This run uses the IHP SG13G2 PDK with a modified .lib file. The gates' delay, capacitance and power values were changed, so the results differ from those of the original IHP SG13G2. The other PDK files (.lef, .gds, wire RC) are unchanged.

File: config.mk
export PLATFORM = ihp-sg13g2
export DESIGN_NAME = machine_p
export DESIGN_NICKNAME = d
export VERILOG_FILES = /design/src/rtl/machine_p.sv
export SDC_FILE = /design/constraint.sdc
export NUM_CORES = 1
export LEC_CHECK = 0
export BUFFER_PORTS_ARGS = -buffer_cell sg13g2_buf_2
export CORE_AREA = 18 18 81 84
export DETAILED_ROUTE_END_ITERATION = 6
export DIE_AREA = 0 0 99 102
export LIB_FILES = /design/modified/sg13g2_stdcell_typ_1p20V_25C.lib
export SLEW_MARGIN = 20
export SYNTH_ARGS = -nofsm -noshare
export SYNTH_HDL_FRONTEND = slang
export SYNTH_SLANG_ARGS = --single-unit
File: constraint.sdc
create_clock -name CLK -period 1.1 [get_ports CLK]
set_input_delay 0 -clock CLK [delete_from_list [all_inputs] [get_ports CLK]]
set_output_delay 0 -clock CLK [all_outputs]
set_load 0.02 [all_outputs]
File: src/rtl/machine_p.sv
// Serial pattern detector: tracks how many leading pattern bits are currently matched,
// raises a registered match flag and keeps a saturating detection count.
module machine_p #(
    parameter int                 PAT_LEN = 4,
    parameter logic [PAT_LEN-1:0] PATTERN = 4'b1101,
    parameter int                 OVERLAP = 1,
    parameter int                 CNT_W   = 8,
    localparam int                SW      = $clog2(PAT_LEN + 1)
) (
    input  logic             CLK,
    input  logic             RESET,
    input  logic             x,
    input  logic             en,
    input  logic             clr_cnt,
    output logic             F,
    output logic [SW-1:0]    S,
    output logic [CNT_W-1:0] count
);

    localparam int               NUM_CODES = 2 ** SW;
    localparam logic [SW-1:0]    FULL      = SW'(PAT_LEN);
    localparam logic [CNT_W-1:0] CNT_MAX   = '1;
    localparam logic [CNT_W-1:0] CNT_ONE   = CNT_W'(1);

    // Transition table for one value of the incoming bit, one SW-bit entry per state code.
    // For each state k the matched prefix is extended by the incoming bit and the longest
    // suffix that is also a pattern prefix becomes the next state. Unreachable codes map to 0.
    function automatic logic [NUM_CODES*SW-1:0] build_table(input logic xb);
        logic [NUM_CODES*SW-1:0] t;
        int pat;
        int seq;
        int best;
        int jmax;
        t   = '0;
        pat = int'(PATTERN);
        for (int k = 0; k <= PAT_LEN; k++) begin
            best = 0;
            if (k == PAT_LEN && OVERLAP == 0) begin
                best = (xb == PATTERN[PAT_LEN-1]) ? 1 : 0;
            end else begin
                jmax = (k < PAT_LEN) ? k + 1 : PAT_LEN;
                seq  = ((pat >> (PAT_LEN - k)) << 1) | int'(xb);
                for (int j = 1; j <= jmax; j++) begin
                    if ((seq & ((1 << j) - 1)) == (pat >> (PAT_LEN - j))) begin
                        best = j;
                    end
                end
            end
            t[k*SW +: SW] = best[SW-1:0];
        end
        return t;
    endfunction

    localparam logic [NUM_CODES*SW-1:0] TBL0 = build_table(1'b0);
    localparam logic [NUM_CODES*SW-1:0] TBL1 = build_table(1'b1);

    logic [SW-1:0]    s_q, s_d;
    logic             f_q;
    logic [CNT_W-1:0] cnt_q, cnt_d;
    logic             hit;

    // NOTE: every signal written here gets a default first so no latch can be inferred.
    always_comb begin
        s_d   = x ? TBL1[int'(s_q)*SW +: SW] : TBL0[int'(s_q)*SW +: SW];
        hit   = en && (s_d == FULL);
        cnt_d = cnt_q;
        if (clr_cnt) begin
            cnt_d = hit ? CNT_ONE : '0;
        end else if (hit && cnt_q != CNT_MAX) begin
            cnt_d = cnt_q + CNT_ONE;
        end
    end

    // NOTE: state registers use non-blocking assignments so all of them update from
    // the same pre-edge values; RESET is sampled only here, making it purely synchronous.
    always_ff @(posedge CLK) begin
        if (RESET) begin
            s_q   <= '0;
            f_q   <= 1'b0;
            cnt_q <= '0;
        end else begin
            if (en) begin
                s_q <= s_d;
                f_q <= (s_d == FULL);
            end
            cnt_q <= cnt_d;
        end
    end

    assign S     = s_q;
    assign F     = f_q;
    assign count = cnt_q;

endmodule

File: ihp-sg13g2_excerpts/config.mk
# From ihp-sg13g2/config.mk (excerpt)
# The design's config.mk overrides what is set with ?=.
export DONT_USE_CELLS += \
sg13g2_lgcp_1 \
sg13g2_sighold \
sg13g2_slgcp_1 \
sg13g2_dfrbp_2
export IO_PLACER_V ?= Metal2
export IO_PLACER_H ?= Metal3
export CORE_MARGIN ?= 17.5
export PLACE_DENSITY ?= 0.65
export MIN_ROUTING_LAYER    ?= Metal2
export MAX_ROUTING_LAYER    ?= Metal5
File: ihp-sg13g2_excerpts/tech.lef
# From ihp-sg13g2/lef/sg13g2_tech.lef (excerpt)
LAYER Metal1
  TYPE ROUTING ;
  DIRECTION HORIZONTAL ;
  PITCH 0.42 ;
  WIDTH 0.16 ;
END Metal1
LAYER Metal2
  TYPE ROUTING ;
  DIRECTION VERTICAL ;
  PITCH 0.48 ;
  WIDTH 0.20 ;
END Metal2
LAYER Metal3
  TYPE ROUTING ;
  DIRECTION HORIZONTAL ;
  PITCH 0.42 ;
  WIDTH 0.20 ;
END Metal3
LAYER Metal4
  TYPE ROUTING ;
  DIRECTION VERTICAL ;
  PITCH 0.48 ;
  WIDTH 0.20 ;
END Metal4
LAYER Metal5
  TYPE ROUTING ;
  DIRECTION HORIZONTAL ;
  PITCH 0.42 ;
  WIDTH 0.20 ;
END Metal5
# From ihp-sg13g2/lef/sg13g2_stdcell.lef (excerpt)
SITE CoreSite
  CLASS CORE ;
  SIZE 0.48 BY 3.78 ;
END CoreSite
File: ihp-sg13g2_excerpts/setRC.tcl
# From ihp-sg13g2/setRC.tcl (excerpt)
# Resistance in kohm and capacitance in pF, per um of wire. Final timing uses extracted values instead.
set_layer_rc -layer Metal2 -resistance 2.53519E-03 -capacitance 1.69121E-04
set_layer_rc -layer Metal3 -resistance 1.54329E-03 -capacitance 1.82832E-04
set_layer_rc -layer Metal4 -resistance 6.31424E-04 -capacitance 1.66454E-04
set_layer_rc -layer Metal5 -resistance 6.84051E-04 -capacitance 8.57431E-05
set_wire_rc -signal -resistance 2.07259E-03 -capacitance 1.73072E-04
set_wire_rc -clock -resistance 2.48603E-03 -capacitance 1.44812E-04
File: ihp-sg13g2_excerpts/modified/cells.lib
/* Modified .lib (not the original IHP SG13G2 values) */
/* Excerpt of the modified library that the flow read. Cells: for some kinds of gate, the type with
   the most total area after synthesis. It also covers part of the worst setup path after layout.
   Delay tables are given for some arcs of that path, cut to the rows and columns near its slews and
   loads. Of an arc's conditions, only those that set its delay on the path are kept. Further tables
   are examples, with their first few index points only. Other cells, attributes and tables are
   omitted. */
/* /design/modified/sg13g2_stdcell_typ_1p20V_25C.lib (modified) */
library (sg13g2_stdcell_typ_1p20V_25C) {
  delay_model : table_lookup;
  capacitive_load_unit (1,pf);
  leakage_power_unit : "1pW";
  time_unit : "1ns";
  voltage_unit : "1V";
  nom_voltage : 1.2;
  power_lut_template (POWER_7x7ds1) {
    variable_1 : input_transition_time;
    variable_2 : total_output_net_capacitance;
  }
  lu_table_template (TIMING_DELAY_7x7ds1) {
    variable_1 : input_net_transition;
    variable_2 : total_output_net_capacitance;
  }
  power_lut_template (passive_POWER_7x1ds1) {
    variable_1 : input_transition_time;
  }
  cell (sg13g2_a21oi_1) {
    area : 9.072;
    cell_leakage_power : 68.6862;
    pin (Y) {
      direction : "output";
      function : "!((A1*A2)+B1)";
      timing () {
        related_pin : "A1";
        timing_sense : negative_unate;
        timing_type : combinational;
        cell_rise (TIMING_DELAY_7x7ds1) {
          index_1 ("0.0186, 0.0966, 0.174");
          index_2 ("0.001, 0.0234");
          values ( \
            "0.0445647, 0.169768", \
            "0.0690154, 0.200604", \
            "0.0823998, 0.226529" \
          );
        }
      }
    }
    pin (A1) {
      direction : "input";
      capacitance : 0.00340573;
    }
    pin (A2) {
      direction : "input";
      capacitance : 0.00344592;
    }
    pin (B1) {
      direction : "input";
      capacitance : 0.00325247;
    }
  }
  cell (sg13g2_and2_1) {
    area : 9.072;
    cell_leakage_power : 121.097;
    pin (X) {
      direction : "output";
      function : "(A*B)";
      timing () {
        related_pin : "A";
        timing_sense : positive_unate;
        timing_type : combinational;
        cell_rise (TIMING_DELAY_7x7ds1) {
          index_1 ("0.0186, 0.0966");
          index_2 ("0.001, 0.0234");
          values ( \
            "0.0490601, 0.0999607", \
            "0.0728805, 0.124501" \
          );
        }
      }
      internal_power () {
        related_pin : "B";
        rise_power (POWER_7x7ds1) {
          index_1 ("0.0186, 0.0966, 0.174");
          index_2 ("0.001, 0.0234");
          values ( \
            "0.00588025, 0.00618311", \
            "0.00569473, 0.00596584", \
            "0.00566093, 0.00588693" \
          );
        }
      }
    }
    pin (A) {
      direction : "input";
      capacitance : 0.00231373;
    }
    pin (B) {
      direction : "input";
      capacitance : 0.00230787;
    }
  }
  cell (sg13g2_buf_8) {
    area : 23.5872;
    cell_leakage_power : 651.129;
    pin (X) {
      direction : "output";
      function : "A";
      timing () {
        related_pin : "A";
        timing_sense : positive_unate;
        timing_type : combinational;
        cell_rise (TIMING_DELAY_7x7ds1) {
          index_1 ("0.0186, 0.0966");
          index_2 ("0.001, 0.1872, 0.312");
          values ( \
            "0.0463724, 0.10683, 0.14324", \
            "0.0777532, 0.139187, 0.175473" \
          );
        }
      }
    }
    pin (A) {
      direction : "input";
      capacitance : 0.00788052;
    }
  }
  cell (sg13g2_dfrbpq_1) {
    area : 48.9888;
    cell_leakage_power : 454.359;
    pin (Q) {
      direction : "output";
      function : "IQ";
      timing () {
        related_pin : "CLK";
        timing_sense : non_unate;
        timing_type : rising_edge;
        cell_rise (TIMING_DELAY_7x7ds1) {
          index_1 ("0.0186, 0.0966");
          index_2 ("0.001, 0.0234, 0.039");
          values ( \
            "0.12036, 0.170598, 0.203951", \
            "0.14929, 0.199971, 0.233413" \
          );
        }
      }
    }
    pin (CLK) {
      direction : "input";
      capacitance : 0.0025758;
      internal_power () {
        rise_power (passive_POWER_7x1ds1) {
          index_1 ("0.0186, 0.0966, 0.174");
          values ( \
            "0.0119305, 0.0115133, 0.0115419" \
          );
        }
      }
    }
    pin (D) {
      direction : "input";
      capacitance : 0.00132025;
    }
    pin (RESET_B) {
      direction : "input";
      capacitance : 0.00473059;
    }
    ff (IQ,IQN) {
      clear : "RESET_B'";
      clocked_on : "CLK";
      next_state : "D";
    }
  }
  cell (sg13g2_inv_1) {
    area : 5.4432;
    cell_leakage_power : 52.2927;
    pin (Y) {
      direction : "output";
      function : "!(A)";
      timing () {
        related_pin : "A";
        timing_sense : negative_unate;
        timing_type : combinational;
        cell_rise (TIMING_DELAY_7x7ds1) {
          index_1 ("0.0186, 0.0966");
          index_2 ("0.001, 0.0234");
          values ( \
            "0.0289962, 0.119705", \
            "0.0561651, 0.179604" \
          );
        }
      }
    }
    pin (A) {
      direction : "input";
      capacitance : 0.00229396;
    }
  }
  cell (sg13g2_mux2_1) {
    area : 18.144;
    cell_leakage_power : 128.096;
    pin (X) {
      direction : "output";
      function : "(!S*A0)+(S*A1)";
      timing () {
        related_pin : "S";
        timing_sense : negative_unate;
        timing_type : combinational;
        when : "(A0 * !A1)";
        cell_rise (TIMING_DELAY_7x7ds1) {
          index_1 ("0.0966, 0.174");
          index_2 ("0.001, 0.0234, 0.039");
          values ( \
            "0.144397, 0.211663, 0.254049", \
            "0.164486, 0.231726, 0.274036" \
          );
        }
      }
    }
    pin (A0) {
      direction : "input";
      capacitance : 0.00255811;
    }
    pin (A1) {
      direction : "input";
      capacitance : 0.00265384;
    }
    pin (S) {
      direction : "input";
      capacitance : 0.00464629;
    }
  }
  cell (sg13g2_nand2_2) {
    area : 10.8864;
    pin (Y) {
      direction : "output";
      function : "!(A*B)";
      timing () {
        related_pin : "B";
        timing_sense : negative_unate;
        timing_type : combinational;
        cell_fall (TIMING_DELAY_7x7ds1) {
          index_1 ("0.0186, 0.0966");
          index_2 ("0.001, 0.0468");
          values ( \
            "0.0275026, 0.109212", \
            "0.0470315, 0.139525" \
          );
        }
      }
    }
    pin (A) {
      direction : "input";
      capacitance : 0.00531204;
    }
    pin (B) {
      direction : "input";
      capacitance : 0.00542747;
    }
  }
  cell (sg13g2_nand4_1) {
    area : 10.8864;
    cell_leakage_power : 85.1618;
    pin (Y) {
      direction : "output";
      function : "!(A*B*C*D)";
      timing () {
        related_pin : "C";
        timing_sense : negative_unate;
        timing_type : combinational;
        cell_fall (TIMING_DELAY_7x7ds1) {
          index_1 ("0.174, 0.3294, 0.6408");
          index_2 ("0.001, 0.0234, 0.039");
          values ( \
            "0.100666, 0.256799, 0.358166", \
            "0.122374, 0.295193, 0.399796", \
            "0.151572, 0.360644, 0.47446" \
          );
        }
      }
    }
    pin (A) {
      direction : "input";
      capacitance : 0.00272748;
    }
    pin (B) {
      direction : "input";
      capacitance : 0.00285982;
    }
    pin (C) {
      direction : "input";
      capacitance : 0.00287762;
    }
    pin (D) {
      direction : "input";
      capacitance : 0.00284937;
    }
  }
  cell (sg13g2_nor2_1) {
    area : 7.2576;
    cell_leakage_power : 70.485;
    pin (Y) {
      direction : "output";
      function : "!(A+B)";
      internal_power () {
        related_pin : "B";
        rise_power (POWER_7x7ds1) {
          index_1 ("0.0186, 0.0966");
          index_2 ("0.001, 0.0234");
          values ( \
            "0.00133116, 0.00158014", \
            "0.00128145, 0.00142919" \
          );
        }
      }
    }
    pin (A) {
      direction : "input";
      capacitance : 0.00346638;
    }
    pin (B) {
      direction : "input";
      capacitance : 0.00332773;
    }
  }
  cell (sg13g2_nor3_2) {
    area : 16.3296;
    pin (Y) {
      direction : "output";
      function : "!(A+B+C)";
      timing () {
        related_pin : "B";
        timing_sense : negative_unate;
        timing_type : combinational;
        cell_rise (TIMING_DELAY_7x7ds1) {
          index_1 ("0.0186, 0.0966, 0.174");
          index_2 ("0.001, 0.0468");
          values ( \
            "0.0847537, 0.352907", \
            "0.116909, 0.391019", \
            "0.135985, 0.425324" \
          );
        }
      }
    }
    pin (A) {
      direction : "input";
      capacitance : 0.00656605;
    }
    pin (B) {
      direction : "input";
      capacitance : 0.00655705;
    }
    pin (C) {
      direction : "input";
      capacitance : 0.00635191;
    }
  }
  cell (sg13g2_o21ai_1) {
    area : 9.072;
    cell_leakage_power : 131.706;
    pin (Y) {
      direction : "output";
      function : "!((A1+A2)*B1)";
      timing () {
        related_pin : "A1";
        timing_sense : negative_unate;
        timing_type : combinational;
        cell_rise (TIMING_DELAY_7x7ds1) {
          index_1 ("0.0186, 0.0966");
          index_2 ("0.001, 0.0234, 0.039");
          values ( \
            "0.062831, 0.210209, 0.311125", \
            "0.0896274, 0.24067, 0.341852" \
          );
        }
      }
    }
    pin (A1) {
      direction : "input";
      capacitance : 0.00289953;
    }
    pin (A2) {
      direction : "input";
      capacitance : 0.00287292;
    }
    pin (B1) {
      direction : "input";
      capacitance : 0.00276028;
    }
  }
  cell (sg13g2_or2_1) {
    area : 9.072;
    cell_leakage_power : 121.789;
    pin (X) {
      direction : "output";
      function : "(A+B)";
      timing () {
        related_pin : "A";
        timing_sense : positive_unate;
        timing_type : combinational;
        cell_rise (TIMING_DELAY_7x7ds1) {
          index_1 ("0.0186, 0.0966, 0.174");
          index_2 ("0.001, 0.0234");
          values ( \
            "0.0450934, 0.0978728", \
            "0.0748243, 0.128022", \
            "0.0939976, 0.147891" \
          );
        }
      }
    }
    pin (A) {
      direction : "input";
      capacitance : 0.00259219;
    }
    pin (B) {
      direction : "input";
      capacitance : 0.00241198;
    }
  }
  cell (sg13g2_tiehi) {
    area : 7.2576;
    cell_leakage_power : 32.517;
    pin (L_HI) {
      direction : "output";
      function : "1";
    }
  }
  cell (sg13g2_xnor2_1) {
    area : 14.5152;
    cell_leakage_power : 190.872;
    pin (Y) {
      direction : "output";
      function : "!(A^B)";
      timing () {
        related_pin : "A";
        timing_sense : non_unate;
        timing_type : combinational;
        cell_rise (TIMING_DELAY_7x7ds1) {
          index_1 ("0.0186, 0.0966, 0.174");
          index_2 ("0.001, 0.0234, 0.039");
          values ( \
            "0.0516763, 0.177094, 0.26253", \
            "0.0778409, 0.207654, 0.293435", \
            "0.0940948, 0.234049, 0.320571" \
          );
        }
      }
    }
    pin (A) {
      direction : "input";
      capacitance : 0.00444121;
    }
    pin (B) {
      direction : "input";
      capacitance : 0.00401976;
    }
  }
}
# results with the modified .lib
Use of the excerpt's cells after synthesis
{"lib_cell": "dfrbpq_1", "count": 16, "total_area_um2": 783.8}
{"lib_cell": "nor2_1", "count": 8, "total_area_um2": 58.1}
{"lib_cell": "and2_1", "count": 6, "total_area_um2": 54.4}
{"lib_cell": "mux2_1", "count": 3, "total_area_um2": 54.4}
{"lib_cell": "nor3_2", "count": 3, "total_area_um2": 49.0}
{"lib_cell": "nand4_1", "count": 4, "total_area_um2": 43.5}
{"lib_cell": "a21oi_1", "count": 4, "total_area_um2": 36.3}
{"lib_cell": "o21ai_1", "count": 4, "total_area_um2": 36.3}
{"lib_cell": "inv_1", "count": 6, "total_area_um2": 32.7}
{"lib_cell": "buf_8", "count": 1, "total_area_um2": 23.6}
{"lib_cell": "or2_1", "count": 2, "total_area_um2": 18.1}
{"lib_cell": "xnor2_1", "count": 1, "total_area_um2": 14.5}
{"lib_cell": "nand2_2", "count": 1, "total_area_um2": 10.9}
{"lib_cell": "tiehi", "count": 1, "total_area_um2": 7.3}
{"lib_cell": "other types (16)", "count": 30, "total_area_um2": 332.0}
{"lib_cell": "total", "count": 90, "total_area_um2": 1554.9}

Slew, load and delay along the final worst setup path
Loads are pin plus wire capacitance. Wire resistance can move a delay away from a plain table lookup.
{"block": "layout_launch", "path_type": "reg2reg", "launch_clk_at_ns": 0.1452}
{"lib_cell": "dfrbpq_1", "pins": "CLK->Q", "edges": "rise->rise", "input_wire_delay_ns": 0.0000, "input_transition_ns": 0.0398, "load_cap_pF": 0.0136, "cell_delay_ns": 0.1566, "t_out_ns": 0.3018}
{"lib_cell": "nand2_2", "pins": "B->Y", "edges": "rise->fall", "input_wire_delay_ns": 0.0001, "input_transition_ns": 0.0493, "load_cap_pF": 0.0249, "cell_delay_ns": 0.0799, "t_out_ns": 0.3818}
{"lib_cell": "nor3_2", "pins": "B->Y", "edges": "fall->rise", "input_wire_delay_ns": 0.0004, "input_transition_ns": 0.0722, "load_cap_pF": 0.0277, "cell_delay_ns": 0.2653, "t_out_ns": 0.6475}
{"lib_cell": "nand4_1", "pins": "C->Y", "edges": "rise->fall", "input_wire_delay_ns": 0.0003, "input_transition_ns": 0.2656, "load_cap_pF": 0.0078, "cell_delay_ns": 0.1641, "t_out_ns": 0.8119}
{"lib_cell": "mux2_1", "pins": "S->X", "edges": "fall->rise", "input_wire_delay_ns": 0.0001, "input_transition_ns": 0.1126, "load_cap_pF": 0.0059, "cell_delay_ns": 0.1634, "t_out_ns": 0.9754}
{"block": "layout_path_end", "arrival_time_ns": 0.9755, "required_ns": 1.1555, "path_slack_ns": 0.1800}

# results with the modified .lib
==> flow_summary.json <==
{
  "min_path_type": "in2reg",
  "rr_worst_depth": 4,
  "ir_worst_vdd_mv": 2.39,
  "startpoint_type": "flip-flop",
  "overflow": 0,
  "antenna_found_initial": 0,
  "grt_pass1_wl_um": 4080,
  "setup_viol": 0,
  "first_iter_violations": 53,
  "row_count": 17,
  "route.vias.total": 666,
  "path_class": "reg2reg",
  "critical-path-max-stage-delay_ns": 0.27,
  "drv_fanout": 0,
  "p_leak_uw": 0.0850,
  "wire_per_inst_um": 20.1,
  "rsz0062_at_grt": "false",
  "final_util_pct": 45.8,
  "postCtsSetupRepairBufs": 0,
  "core-area_um2": 4010,
  "grt_max_degree": 9,
  "instances_no_fill": 126,
  "place_hpwl_um": 2030,
  "nFillCells": 254,
  "portBuffers": 16,
  "yosys.area.top_type": "dfrbpq_1",
  "crit_chain": "nand2_2, nor3_2, nand4_1, mux2_1",
  "synthFlopType": "dfrbpq_1",
  "htreeDepth": 2,
  "drv_slew": 0,
  "max-slew-margin-rel_pct": 89.4,
  "netlist_top_cells_area": "dfrbpq_1 (50%), nor2_1 (3.7%), and2_1 (3.5%)",
  "critPathArrivalTime_ns": 0.98,
  "post_cts_resized": 0,
  "clk_path_buf_depth": 2,
  "finClkSkew_ns": 0.00365,
  "io_pins": 17,
  "holdBufCountCts": 0,
  "clkTransAtPathRegs_ns": 0.04,
  "worst-path-buf-inv": 0,
  "seq_area_frac_synth_pct": 50.4,
  "ctsRootBufferMaster": "buf_2",
  "pre_cts_slack_ns": 0.197,
  "clock-sinks": 16,
  "yosys_warnings": 1,
  "fmax_ghz": 1.09,
  "routabilityCongestion": 0.449,
  "grtUsageTotal_pct": 3.93,
  "seq_area_um2": 784,
  "taps": 0,
  "synth_top_cell_area_share_pct": 50.4,
  "cp_top_family": "simple AND/OR/NAND/NOR gates",
  "critPathMaxFanout": 6,
  "drtPass1Iterations": 4,
  "wl_um": 2530,
  "tns_ns": 0,
  "min_period_ns": 0.920,
  "drc": 0,
  "power_density_nw_per_um2": 613,
  "cap_viol_max_count": 0,
  "status": "finished, final reports clean",
  "avgViaCountPerCell": 5.29,
  "multi_input_area_um2": 693,
  "worst_pin_slew_ns": 0.266,
  "cts_made_buffers": 5,
  "crit_slowest_cell": "nor3_2",
  "synthDistinctLibCells": 30,
  "dp_cells": 121,
  "area_growth_pct": 18.2,
  "antenna_left": 0,
  "end_kind": "flip-flop",
  "ys_seq_elements": 16,
  "syn_area_um2": 1550,
  "cts_tree": "built",
  "fin_crit_sh_pct": 83.6,
  "setup_ws_ns": 0.180,
  "postSynthCellCount": 90,
  "synth.avg_cell_area_um2": 17.3,
  "min_path_cells": 2,
  "hold_viol_final": 0,
  "p_total_uw": 1130,
  "die_w_um": 99,
  "clock_latency_ns": 0.15,
  "grt_pass1_vias": 669,
  "start_util_pct": 38.8,
  "fin_nets": 133,
  "die_area_um2": 10100,
  "path_depth": 4,
  "n_antenna_cell": 0,
  "die_h_um": 102,
  "drive_gt1_share_pct": 22.2,
  "crit_required_ns": 1.16
}
worst register-to-register path, delay by kind of cell, from the launching register on:
| kind | cells | stage delay, ns |
|---|---|---|
| flip-flops | 1 | 0.16 |
| multiplexers | 1 | 0.16 |
| AND/OR/NAND/NOR | 3 | 0.51 |
where the power goes:
part           internal, uW  switching, uW  total (uW)
Combinational          23.3           39.3        62.6
Clock                  63.9            123         187
Sequential              869           7.99         877
final cells by class:
cell class / instances / area share, %
clock buffer: 5 / 2.47
timing repair buffer: 19 / 9.08
multi-input combinational: 64 / 37.7
sequential: 16 / 42.6
inverter: 6 / 1.78
tie: 16 / 6.32
through the flow:
stage	hold WS, ns	instance area, um2
2_1_floorplan	0.154	1660
3_3_place_gp	0.168	1790
3_5_place_dp	0.172	1790
4_1_cts	0.0131	1840
5_1_grt	0.00486	1840
6_report	0.0188	1840
Yosys cell counts (all sizes together) (3+ instances only):
library cell / instances
inv: 6
and3: 5
nor2: 8
dfrbpq: 16
buf: 3
nand3: 4
o21ai: 4
nand2b: 3
nand4: 4
and2: 6
nand2: 5
nor3: 5
a21oi: 4
mux2: 3
cells by family (layout without fill, tap and decap cells):
logic type	Yosys count	count (layout)	synth area share, %
compound gates	12	12	8.17
xor+xnor	2	2	1.87
buf+inv	9	30	4.55
flops	16	16	50.4
mux	3	3	3.50
other cells	1	16	0.467
simple gates	47	47	31.0
path summary, 6_finish.rpt:
path | start | to | slack [ns]
setup / recovery | flip-flop | count[2] | 0.18
setup reg to reg | flip-flop | count[2] | 0.18
hold / removal | RESET | F | 0.02
hold reg to reg | F | F | 0.28
cells in the final DEF (no fill, tap or decap), types with 2 or more instances in the layout:
cell	count
and2_1	6
nand4_1	4
nor2_1	8
a21o_1	2
nor3_2	3
dfrbpq_1	16
nand3_1	4
buf_2	21
tiehi	16
a21oi_1	4
nand2_1	4
nor3_1	2
nand2b_1	2
o21ai_1	4
and3_1	4
or2_1	2
a221oi_1	2
inv_1	6
buf_1	3
mux2_1	3
routing by layer:
layer | wire length [um] | share of wire, % | GRT usage [%] | up-vias
Metal5 | 0 | 0 | 0 | -
Metal4 | 40 | 1.6 | 0 | 0
Metal3 | 1040 | 41 | 6.13 | 11
Metal2 | 1450 | 57 | 9.97 | 273
Metal1 | - | - | - | 382
(Power assumes the default switching activity.)
